$ cat src/rtl/manchester_pkg.sv
// manchester_pkg: line-coding constants and FSM states shared by the Manchester encoder and decoder
package manchester_pkg;
  typedef enum logic [1:0] {IDLE, PREAMBLE, DATA, GAP} state_t;
  localparam logic MANCH_ONE_FIRST_HALF = 1'b0;
  localparam logic MANCH_IDLE_LEVEL = 1'b0;
  function automatic int max3(input int a, input int b, input int c);
    int m;
    m = a > b ? a : b;
    return m > c ? m : c;
  endfunction
endpackage

$ cat src/rtl/manchester_encoder_if.sv
// manchester_encoder_if: AXI-Stream word handshake into the encoder
interface manchester_encoder_if #(parameter int FRAME_SIZE = 8);
  logic [FRAME_SIZE-1:0] tdata;
  logic tvalid;
  logic tready;
  modport master (output tdata, output tvalid, input tready);
  modport slave (input tdata, input tvalid, output tready);
endinterface

$ cat src/rtl/manchester_half_bit_timer.sv
// manchester_half_bit_timer: paces half-bits, strobing on the last cycle of each half and tracking which half is active
module manchester_half_bit_timer #(
  parameter int HALF_BIT_CYCLES = 2
) (
  input  logic aclk,
  input  logic reset,
  input  logic enable,
  output logic half_tick,
  output logic second_half
);
  localparam int TW = $clog2(HALF_BIT_CYCLES) + 1;
  logic [TW-1:0] cnt;
  assign half_tick = enable && cnt == TW'(HALF_BIT_CYCLES - 1);
  always_ff @(posedge aclk) begin
    if (reset || !enable) begin
      cnt <= '0;
      second_half <= 1'b0;
    end else begin
      cnt <= half_tick ? '0 : cnt + TW'(1);
      second_half <= second_half ^ half_tick;
    end
  end
endmodule

$ cat src/rtl/manchester_encoder.sv
// manchester_encoder: serialises AXI-Stream words as preamble + MSB-first data + idle gap, Manchester coded
module manchester_encoder
  import manchester_pkg::*;
#(
  parameter int FRAME_SIZE = 8,
  parameter int HALF_BIT_CYCLES = 2,
  parameter int PREAMBLE_BITS = 4,
  parameter int GAP_BITS = 2
) (
  input  logic aclk,
  input  logic reset,
  manchester_encoder_if.slave s_axis,
  output logic serial_out,
  output logic busy
);
  localparam int BW = $clog2(max3(PREAMBLE_BITS, FRAME_SIZE, GAP_BITS)) + 1;
  state_t state, state_nx;
  logic [BW-1:0] bit_cnt, bit_cnt_nx;
  logic [FRAME_SIZE-1:0] shreg, shreg_nx;
  logic half_tick, second_half, bit_end, last_bit, accept, line_bit, line_level;

  manchester_half_bit_timer #(.HALF_BIT_CYCLES(HALF_BIT_CYCLES)) timer (
    .aclk(aclk),
    .reset(reset),
    .enable(state != IDLE),
    .half_tick(half_tick),
    .second_half(second_half)
  );

  assign bit_end = half_tick && second_half;
  assign last_bit = bit_cnt == BW'(state == PREAMBLE ? PREAMBLE_BITS - 1 :
                                   state == DATA ? FRAME_SIZE - 1 : GAP_BITS - 1);
  // The last gap cycle doubles as an accept slot so held tvalid streams with no idle cycle
  assign s_axis.tready = !reset && (state == IDLE || (state == GAP && bit_end && last_bit));
  assign accept = s_axis.tvalid && s_axis.tready;
  assign line_bit = state == PREAMBLE ? ~bit_cnt[0] : shreg[FRAME_SIZE-1];
  assign line_level = (state == PREAMBLE || state == DATA)
                    ? (line_bit ? MANCH_ONE_FIRST_HALF : ~MANCH_ONE_FIRST_HALF) ^ second_half
                    : MANCH_IDLE_LEVEL;

  always_comb begin
    state_nx = state;
    bit_cnt_nx = bit_cnt;
    shreg_nx = shreg;
    if (accept) begin
      state_nx = PREAMBLE;
      bit_cnt_nx = '0;
      shreg_nx = s_axis.tdata;
    end else if (bit_end) begin
      bit_cnt_nx = last_bit ? '0 : bit_cnt + BW'(1);
      shreg_nx = state == DATA ? shreg << 1 : shreg;
      state_nx = !last_bit ? state : state == PREAMBLE ? DATA : state == DATA ? GAP : IDLE;
    end
  end

  always_ff @(posedge aclk) begin
    if (reset) begin
      state <= IDLE;
      bit_cnt <= '0;
      shreg <= '0;
      serial_out <= MANCH_IDLE_LEVEL;
      busy <= 1'b0;
    end else begin
      state <= state_nx;
      bit_cnt <= bit_cnt_nx;
      shreg <= shreg_nx;
      serial_out <= line_level;
      busy <= state != IDLE;
    end
  end
endmodule

$ cat src/flat_wrapper.sv
// flat-port wrapper written by rule: the top's interface ports become plain ports
module manchester_encoder_flat import manchester_pkg::*;
#(
  parameter int FRAME_SIZE = 8,
  parameter int HALF_BIT_CYCLES = 2,
  parameter int PREAMBLE_BITS = 4,
  parameter int GAP_BITS = 2
)
  (aclk, reset, serial_out, busy, s_axis_tdata, s_axis_tvalid, s_axis_tready);
  manchester_encoder_if #(.FRAME_SIZE(FRAME_SIZE)) s_axis_i ();
  input  logic aclk;
  input  logic reset;
  output logic serial_out;
  output logic busy;
  input wire logic [$bits(s_axis_i.tdata)-1:0] s_axis_tdata;
  input wire logic [$bits(s_axis_i.tvalid)-1:0] s_axis_tvalid;
  output wire logic [$bits(s_axis_i.tready)-1:0] s_axis_tready;
  assign s_axis_i.tdata = s_axis_tdata;
  assign s_axis_i.tvalid = s_axis_tvalid;
  assign s_axis_tready = s_axis_i.tready;
  manchester_encoder #(.FRAME_SIZE(FRAME_SIZE), .HALF_BIT_CYCLES(HALF_BIT_CYCLES), .PREAMBLE_BITS(PREAMBLE_BITS), .GAP_BITS(GAP_BITS)) u_core (.aclk(aclk), .reset(reset), .s_axis(s_axis_i), .serial_out(serial_out), .busy(busy));
endmodule
$ cat config.mk
export PLATFORM = asap7
export DESIGN_NAME = manchester_encoder_flat
export DESIGN_NICKNAME = d
export VERILOG_FILES = /design/src/rtl/manchester_pkg.sv /design/src/rtl/manchester_encoder_if.sv /design/src/rtl/manchester_half_bit_timer.sv /design/src/rtl/manchester_encoder.sv /design/src/flat_wrapper.sv
export SDC_FILE = /design/constraint.sdc
export NUM_CORES = 1
export LEC_CHECK = 0
export ABC_AREA = 1
export BUFFER_PORTS_ARGS = -buffer_cell BUFx2_ASAP7_75t_R
export CAP_MARGIN = 30
export CORE_UTILIZATION = 55
export CORNER = BC
export DETAILED_ROUTE_END_ITERATION = 8
export PLACE_DENSITY = 0.77
export SYNTH_ARGS = -nofsm -noshare
export SYNTH_HDL_FRONTEND = slang
export SYNTH_SLANG_ARGS = --single-unit
$ cat constraint.sdc
# times in ps, capacitances in fF
create_clock -name aclk -period 319 [get_ports aclk]
set_input_delay 0 -clock aclk [delete_from_list [all_inputs] [get_ports aclk]]
set_output_delay 0 -clock aclk [all_outputs]
set_load 1 [all_outputs]
==> flow_metrics.tcl, run 1 <==
set metrics [dict create \
    outcome "completed" \
    rsz0062_at_grt "no" \
    synth_cell_types 23 \
    setup_viol 0 \
    fin_area_um2 21.2 \
    post_cts_resized 0 \
    start_util_pct 56.7 \
    place_hpwl_um 212 \
    totalNegativeSetupSlack_ps 0 \
    row_count 21 \
    worstMarginPinSlew_ps 95.3 \
    fp.dieH_um 7.81 \
    hold_viol_final 0 \
    slew_viol_final 0 \
    post_drt_wl_per_cell_um 1.28 \
    p_per_area_nw_per_um2 9770 \
    pre_cts_ws_ps 55.8 \
    avgViaCountPerCell 5.60 \
    dieArea_um2 61.0 \
    syn_inst 153 \
    hold_ws_ps 2.64 \
    n_fill_cell 177 \
    placed_cell_area_um2 19.8 \
    worstSetupPathType "register to register" \
    cellLeakagePower_nw 12.3 \
    drt_iter0_drc 24 \
    diodes 0 \
    syn_area_um2 18.6 \
    ys.warnings.count 1 \
    relSlewSlack_pct 70.2 \
    fin_crit_ps 276 \
    yosysSeqAreaShare_pct 29.8 \
    worstPathArrival_ps 303 \
    clk_pin_slew_ps 25 \
    cts_root_buf "BUFx2" \
    area_growth_pct 14.3 \
    grt_pass1_wl_um 482 \
    drive_gt1_share_pct 23.9 \
    drv_cap 0 \
    required_ps 346 \
    peakVddDrop_uv 6780 \
    io_pins 14 \
    path_max_fanout 10 \
    postSynthAreaPerCell_um2 0.121 \
    place_congestion 0.495 \
    worst_slack_ps 43.1 \
    clock_skew_ps 3.30 \
    cts_setup_buffers 0 \
    wl_m3_um 129 \
    holdCritPathClass "input port to register" \
    dr.pass1.iters 2 \
    finalPower_mw 0.207 \
    placed_cells 201 \
    drcViolationCount 0 \
    max_freq_ghz 3.62 \
    cts_made_buffers 3 \
    wl_m4_um 22 \
    htreeDepth 1 \
    start_kind "register" \
    synth_fp_nets 164 \
    routed_wl_um 280 \
    first_global_vias 1138 \
    cts_tree "built" \
    cts_sinks 19 \
    finalCritPeriodShare_pct 86.5 \
    track_usage_pct 6.38 \
    final_nets 188 \
    ys_seq_elements 19 \
    core_region_area_um2 32.8 \
    grt_max_degree 12 \
    clk_latency_ps 35 \
    ant_nets 0 \
    utilization_pct 64.8 \
    drt-m2-wl_um 117 \
    port_buffers 13 \
    die_x_um 7.81 \
    vias 1220 \
    cts.path.max_buffers 2 \
    cp-end-kind "register" \
    stdcell_count 218 \
    gr-total-overflow 0 \
]
worst max-delay path: stages, from the launching register on:
cell and delay (ps):
DFFHQNx1 69, XOR2x1 37, XOR2x1 27, NAND3x1 13, AOI21x1 36, AOI21x1 47
NAND2x1 13, AOI21x1 10, BUFx2 14
where the power goes:
part | internal (mW) | total, mW | switching (mW)
clock | 0.0339 | 0.0626 | 0.0287
sequential | 0.0955 | 0.0990 | 0.00350
combinational | 0.0190 | 0.0459 | 0.0269
registers in the layout, indices dropped and copies added, names as in the netlist:
register and cells:
u_core.shreg 8, u_core.bit_cnt 4, u_core.state 2, u_core.timer.cnt 2, u_core.busy 1, u_core.serial_out 1, u_core.timer.second_half 1
cell type report:
cell class / count / area [µm²] / area share, %
multi-input combinational: 95 / 10.7 / 50.4
tap: 42 / 1.22 / 5.77
sequential: 19 / 5.54 / 26.1
timing repair buffer: 26 / 1.90 / 8.93
clock buffer: 4 / 0.452 / 2.13
inverter: 32 / 1.41 / 6.66
cell usage in the layout (no fill, tap or decap), drive strengths merged:
cell type  instances
XOR2               8
NAND3             10
NOR3               2
AOI211             1
NAND2             29
AND3               6
BUF               30
DFFHQN            19
AO21               3
OA21               1
OA211              1
AOI21             13
OAI21             10
AND4               3
AND2               2
INV               32
NOR2               6
path summary, 6_finish.rpt:
kind | from | to | slack [ps] | cells after the start
worst max-delay path | u_core.state[1]$_SDFFE_PP0P_ | u_core.shreg[0]$_SDFFE_PP0P_ | 43 | 8
worst min-delay path | s_axis_tvalid | u_core.bit_cnt[0]$_SDFFE_PP0P_ | 3 | 3
worst max register to register | u_core.state[1]$_SDFFE_PP0P_ | u_core.shreg[0]$_SDFFE_PP0P_ | 43 | 8
worst min register to register | u_core.timer.cnt[1]$_SDFF_PP0_ | u_core.timer.cnt[1]$_SDFF_PP0_ | 44 | 2
routing by layer:
metal / vias to the layer above / track usage [%] / share of wire [%]
M7: - / 0 / 0
M6: 0 / 0 / 0
M5: 0 / 2.52 / 3.9
M4: 12 / 2.85 / 7.9
M3: 47 / 11.9 / 46
M2: 644 / 14.2 / 42
M1: 517 / - / -
logic make-up (layout without fill, tap and decap cells):
family                    Yosys count  count (layout)  share of synthesized area [%]
AOI/OAI and AO/OA                  29              29                           18.0
xor gates and xnor gates            8               8                           7.06
buffers and inverters              39              62                           12.6
DFF                                19              19                           29.8
and+or+nand+nor                    58              58                           32.6
synth_stat cells (all sizes together):
master  count  area (µm²)
NOR2        6       0.525
XOR2        8        1.31
AOI211      1       0.175
AND2        2       0.175
BUF         7       0.919
AO21        3       0.262
AND4        3       0.306
DFFHQN     19        5.54
AOI21      13        1.52
OA211       1       0.117
AND3        6       0.525
NAND2      29        2.60
INV        32        1.41
NAND3      10        1.60
OA21        1       0.102
OAI21      10        1.17
NOR3        2       0.321
what timing repair did:
item,in CTS,in global routing
hold buffers,13,0
hold endpoints to repair,10,0
setup endpoints to repair,0,0
Note: power is estimated with default switching activity, not from simulation.
==> run 2, diff against run 1 <==
- CORE_UTILIZATION: 55 -> 63
- PLACE_DENSITY: 0.77 -> 0.86
==> run 2 against run 1 <==
Net effect:
- register-to-register slack lost 2 ps
- non-clock buffer count is the same
- sequential share of layout area grew 0.14 points
- critical path depth grew 1
- combinational power is essentially flat
- total power grew 0.55%
- maximum frequency shrank 0.65%
- global-route usage grew 0.65 points
- highest routed layer unchanged
- sequential cell count is the same
- worst hold slack lost 0.57 ps
- clock power grew 1%
==> flow_metrics.tcl, run 2 (synthesis gave the netlist of run 1 again) <==
set metrics [dict create \
    outcome "completed" \
    io_pins 14 \
    drt_iter0_drc 28 \
    cts_made_buffers 3 \
    cts_tree "built" \
    placed_cells 197 \
    drv_cap 0 \
    grt_max_degree 12 \
    place_congestion 0.507 \
    fp.dieH_um 7.43 \
    start_util_pct 67.1 \
    dieArea_um2 55.2 \
    worstSetupPathType "register to register" \
    largest_reg_flops 8 \
    routed_wl_um 302 \
    worstSetupStartpoint "u_core.state[0]$_SDFFE_PP0P_" \
    cellLeakagePower_nw 12.3 \
    path_max_fanout 10 \
    hold_ws_ps 2.07 \
    stdcell_count 214 \
    top_register "u_core.shreg" \
    layout_common_cells "INVx1, BUFx2, NAND2x1, DFFHQNx1, AOI21x1" \
    die_x_um 7.43 \
    clk_pin_slew_ps 26 \
    layout_commonest_cell "INVx1" \
    area_growth_pct 13.7 \
    required_ps 346 \
    start_kind "register" \
    setup_viol 0 \
    hold_viol_final 0 \
    final_nets 188 \
    rsz0062_at_grt "no" \
    r2r_start "u_core.state[0]$_SDFFE_PP0P_" \
    port_buffers 13 \
    top_regs "u_core.shreg (8), u_core.bit_cnt (4)" \
    cts.path.max_buffers 2 \
    relSlewSlack_pct 70.6 \
    max_freq_ghz 3.60 \
    dr.pass1.iters 2 \
    worstPathArrival_ps 305 \
    cp-end-kind "register" \
    p_per_area_nw_per_um2 9880 \
    cts_sinks 19 \
    post_drt_wl_per_cell_um 1.41 \
    drive_gt1_share_pct 23.9 \
    totalNegativeSetupSlack_ps 0 \
    avgViaCountPerCell 5.79 \
    vias 1238 \
    multi_input_area_um2 10.7 \
    peakVddDrop_uv 5440 \
    worstMarginPinSlew_ps 94.1 \
    finalPower_mw 0.209 \
    holdBufCountCts 13 \
    ant_nets 0 \
    row_count 19 \
    htreeDepth 1 \
    track_usage_pct 7.03 \
    first_global_vias 1263 \
    grt_pass1_wl_um 524 \
    drcViolationCount 0 \
    clk_latency_ps 35 \
    finalCritPeriodShare_pct 87.1 \
    diodes 0 \
    slew_viol_final 0 \
    core_region_area_um2 27.7 \
    cts_root_buf "BUFx2" \
    holdCritPathClass "input port to register" \
    place_hpwl_um 220 \
    gr-total-overflow 0 \
    cts_setup_buffers 0 \
    clock_skew_ps 3.12 \
    hp-start "reset" \
    fin_crit_ps 278 \
    seqCellArea_um2 5.54 \
    n_fill_cell 131 \
    post_cts_resized 0 \
]
## run 2: cell counts in the layout (fill, tap and decap cells not counted)
No cell type changed its count.
## run 2: critical path, cell delays in order (launching register included)
cell and delay, ps:
DFFHQNx1 68, INVx1 32, OAI21x1 16, AOI21x1 15, NAND3x1 15, AOI21x1 37
AOI21x1 47, NAND2x1 14, AOI21x1 9, BUFx2 14
## run 2: layout make-up
| type | count | area share, % |
|---|---|---|
| Inverter | 32 | 6.70 |
| Clock buffer | 4 | 2.14 |
| Timing Repair Buffer | 26 | 8.98 |
| Tap cell | 38 | 5.25 |
| Sequential cell | 19 | 26.2 |
| Multi-Input combinational cell | 95 | 50.7 |
## run 2: through the flow
stage	instance area [µm²]	setup WS, ps	util [%]
5_1_grt	21.1	33.2	76.2
3_3_place_gp	19.7	62.5	71.2
4_1_cts	21.1	44.5	76.2
2_1_floorplan	18.6	113	-
3_5_place_dp	19.7	56.9	71.2
6_report	21.1	41.3	76.2
## run 2: final timing paths
| check | to | slack, ps | depth (start not counted) |
|---|---|---|---|
| max | u_core.shreg[6]$_SDFFE_PP0P_ | 41 | 9 |
| min | u_core.state[1]$_SDFFE_PP0P_ | 2 | 4 |
| max reg2reg | u_core.shreg[6]$_SDFFE_PP0P_ | 41 | 9 |
| min reg2reg | u_core.timer.cnt[1]$_SDFF_PP0_ | 44 | 2 |
## run 2: power breakdown
| part | internal [mW] | switching (mW) |
|---|---|---|
| clock network | 0.0339 | 0.0294 |
| registers | 0.0955 | 0.00355 |
| logic | 0.0190 | 0.0273 |
| total | 0.148 | 0.0602 |
## run 2: routing by layer
metal	up-vias	global-route usage, %	wire [µm]
M7	-	0	0
M6	0	0	0
M5	0	2.14	8
M4	10	1.96	30
M3	72	13.9	146
M2	639	16.1	117
M1	517	-	-
==> run 3, diff against run 2 <==
- ABC_AREA: 1 -> default
- CORE_UTILIZATION: 63 -> 61
- PLACE_DENSITY: 0.86 -> 0.84
==> run 3 against run 2 <==
Net effect:
- via count shrank 1.4%
- synthesized cell count shrank 20%
- sequential share of layout area grew 3.9 points
- utilization shrank 0.12 points
- setup slack gained 67 ps
- die area shrank 11%
- count of clock-buffer cells in the layout is the same
- total power shrank 19%
- first-iteration DRC count shrank 29%
- worst hold slack lost 0.73 ps
- critical path type unchanged
- largest cell class unchanged
- largest power group unchanged
==> flow_metrics.tcl, run 3 <==
set metrics [dict create \
    outcome "completed" \
    hold_viol_final 0 \
    comb_power_share_pct 16.8 \
    postSynthAreaPerCell_um2 0.124 \
    worstRegToRegCells 5 \
    grt_max_degree 18 \
    yosysSeqAreaShare_pct 36.4 \
    drcViolationCount 0 \
    core_region_area_um2 24.1 \
    synth_area_leaders "DFFHQNx1, OA211x2, AND3x1" \
    cellLeakagePower_nw 11.0 \
    start_util_pct 63.0 \
    cts_made_buffers 3 \
    htreeDepth 1 \
    die_x_um 7.00 \
    internal_power_mw 0.127 \
    finalCritPeriodShare_pct 66.1 \
    cts_setup_buffers 0 \
    place_congestion 0.490 \
    start_kind "register" \
    clk_pin_slew_ps 24 \
    vias 1221 \
    drt_iter0_drc 20 \
    cts_tree "built" \
    drive_gt1_share_pct 40.3 \
    synth_ff_type "DFFHQNx1" \
    p_switching_mw 0.0430 \
    max_freq_ghz 4.74 \
    synth_cell_types 26 \
    synth_fp_nets 134 \
    rrSetupSlack_ps 108 \
    clk_latency_ps 34 \
    pwr-share-clk_pct 26.1 \
    port_buffers 13 \
    avgViaCountPerCell 6.43 \
    worstPathArrival_ps 239 \
    swShare_pct 25.4 \
    totalNegativeSetupSlack_ps 0 \
    first_global_vias 1123 \
    cts.path.max_buffers 2 \
    synth.top_cell.area_share_pct 36.4 \
    final_nets 166 \
    hold_depth 4 \
    ys_async_sr_fraction_pct 0 \
    peakVddDrop_uv 4020 \
    layout_commonest_cell "BUFx2" \
    stdcell_count 190 \
    row_count 18 \
    worstMarginPinSlew_ps 91.0 \
    largest_reg_flops 8 \
    clock_skew_ps 2.72 \
    cp-end-kind "register" \
    ys_seq_elements 19 \
    area_growth_pct 20.7 \
    drv_cap 0 \
    worstSetupPathType "register to register" \
    diodes 0 \
    seq_power_share_pct 57.1 \
    synth_top_area_cell "DFFHQNx1" \
    utilization_pct 76.1 \
    required_ps 347 \
    relSlewSlack_pct 71.6 \
    grt_pass1_wl_um 441 \
    holdCritPathClass "input port to register" \
    place_hpwl_um 184 \
    syn_inst 123 \
    fp.dieH_um 7.00 \
    slew_viol_final 0 \
    top_regs "u_core.shreg (8), u_core.bit_cnt (4)" \
    placed_cells 167 \
    setup_viol 0 \
    cts_sinks 19 \
    ant_nets 0 \
    post_drt_wl_per_cell_um 1.39 \
    layout_common_cells "BUFx2, INVx1, DFFHQNx1, AND3x1" \
    dieArea_um2 48.9 \
    gr-total-overflow 0 \
    cts_root_buf "BUFx2" \
    path_max_fanout 6 \
    io_pins 14 \
    top_register "u_core.shreg" \
    syn_area_um2 15.2 \
    fin_crit_ps 211 \
    track_usage_pct 6.89 \
    ys.warnings.count 1 \
    netlist_top_cells_count "DFFHQNx1, INVx1, AND3x1" \
    dr.pass1.iters 2 \
    routed_wl_um 265 \
    p_per_area_nw_per_um2 9230 \
    n_fill_cell 121 \
    rsz0062_at_grt "no" \
]
run 3: logic make-up (layout without fill, tap and decap cells):
family                 count (synthesis)  after routing  share of synthesized area, %
buffers and inverters                 25             56                          9.39
flip-flops                            19             19                          36.4
XOR/XNOR                               2              2                          2.11
AO/OA/AOI/OAI                         29             29                          22.5
AND/OR/NAND/NOR                       48             48                          29.6
run 3: worst paths after layout:
| path | startpoint | end |
|---|---|---|
| max reg2reg | u_core.state[0]$_SDFFE_PP0P_ | u_core.bit_cnt[3]$_SDFFE_PP0P_ |
| min | reset | u_core.busy$_SDFF_PP0_ |
| max | u_core.state[0]$_SDFFE_PP0P_ | u_core.bit_cnt[3]$_SDFFE_PP0P_ |
| min reg2reg | u_core.timer.cnt[0]$_SDFF_PP0_ | u_core.timer.cnt[1]$_SDFF_PP0_ |
run 3: final cells by class:
cell class	count	area [µm²]	share of cell area, %
clock buffer	4	0.292	1.59
multi-input combinational	79	8.25	44.9
inverter	20	0.904	4.92
sequential	19	5.54	30.2
timing repair buffer	32	2.33	12.7
tap	36	1.05	5.71
run 3: worst max-delay path: stages, from the launching register on:
cell and delay [ps]:
DFFHQNx1 56, AND2x4 25, OR4x2 39, OR4x1 32, XOR2x2 26, AND4x2 25
run 3: repair_timing:
action,CTS,global route
gates resized for setup,0,0
hold endpoints to repair,13,1
hold buffers,18,1
run 3: through the flow:
step                      cell area (µm²)  hold WS, ps  total power [mW]  setup WS, ps
final                                18.4         1.34             0.170           108
after global placement               16.7         17.0             0.123           109
after global routing                 18.4         2.58             0.173           105
after floorplan                      15.2        -1.31             0.118           112
after CTS                            18.3        0.600             0.169           109
after detailed placement             16.7         16.7             0.123           106
run 3: routing by layer:
layer / up-vias / track usage, % / wire length [µm]
M4: 10 / 2.53 / 24
M6: 0 / 0 / 0
M1: 494 / - / -
M5: 0 / 2.24 / 6
M7: - / 0 / 0
M2: 649 / 14.6 / 101
M3: 68 / 14.1 / 132
run 3: power by group through the flow:
stage | sequential (mW) | combinational, mW | clock (mW)
2_1_floorplan | 0.100 | 0.0182 | 0
3_3_place_gp | 0.100 | 0.0228 | 0
3_5_place_dp | 0.100 | 0.0230 | 0
4_1_cts | 0.0967 | 0.0278 | 0.0441
5_1_grt | 0.0970 | 0.0296 | 0.0464
6_report | 0.0967 | 0.0285 | 0.0443
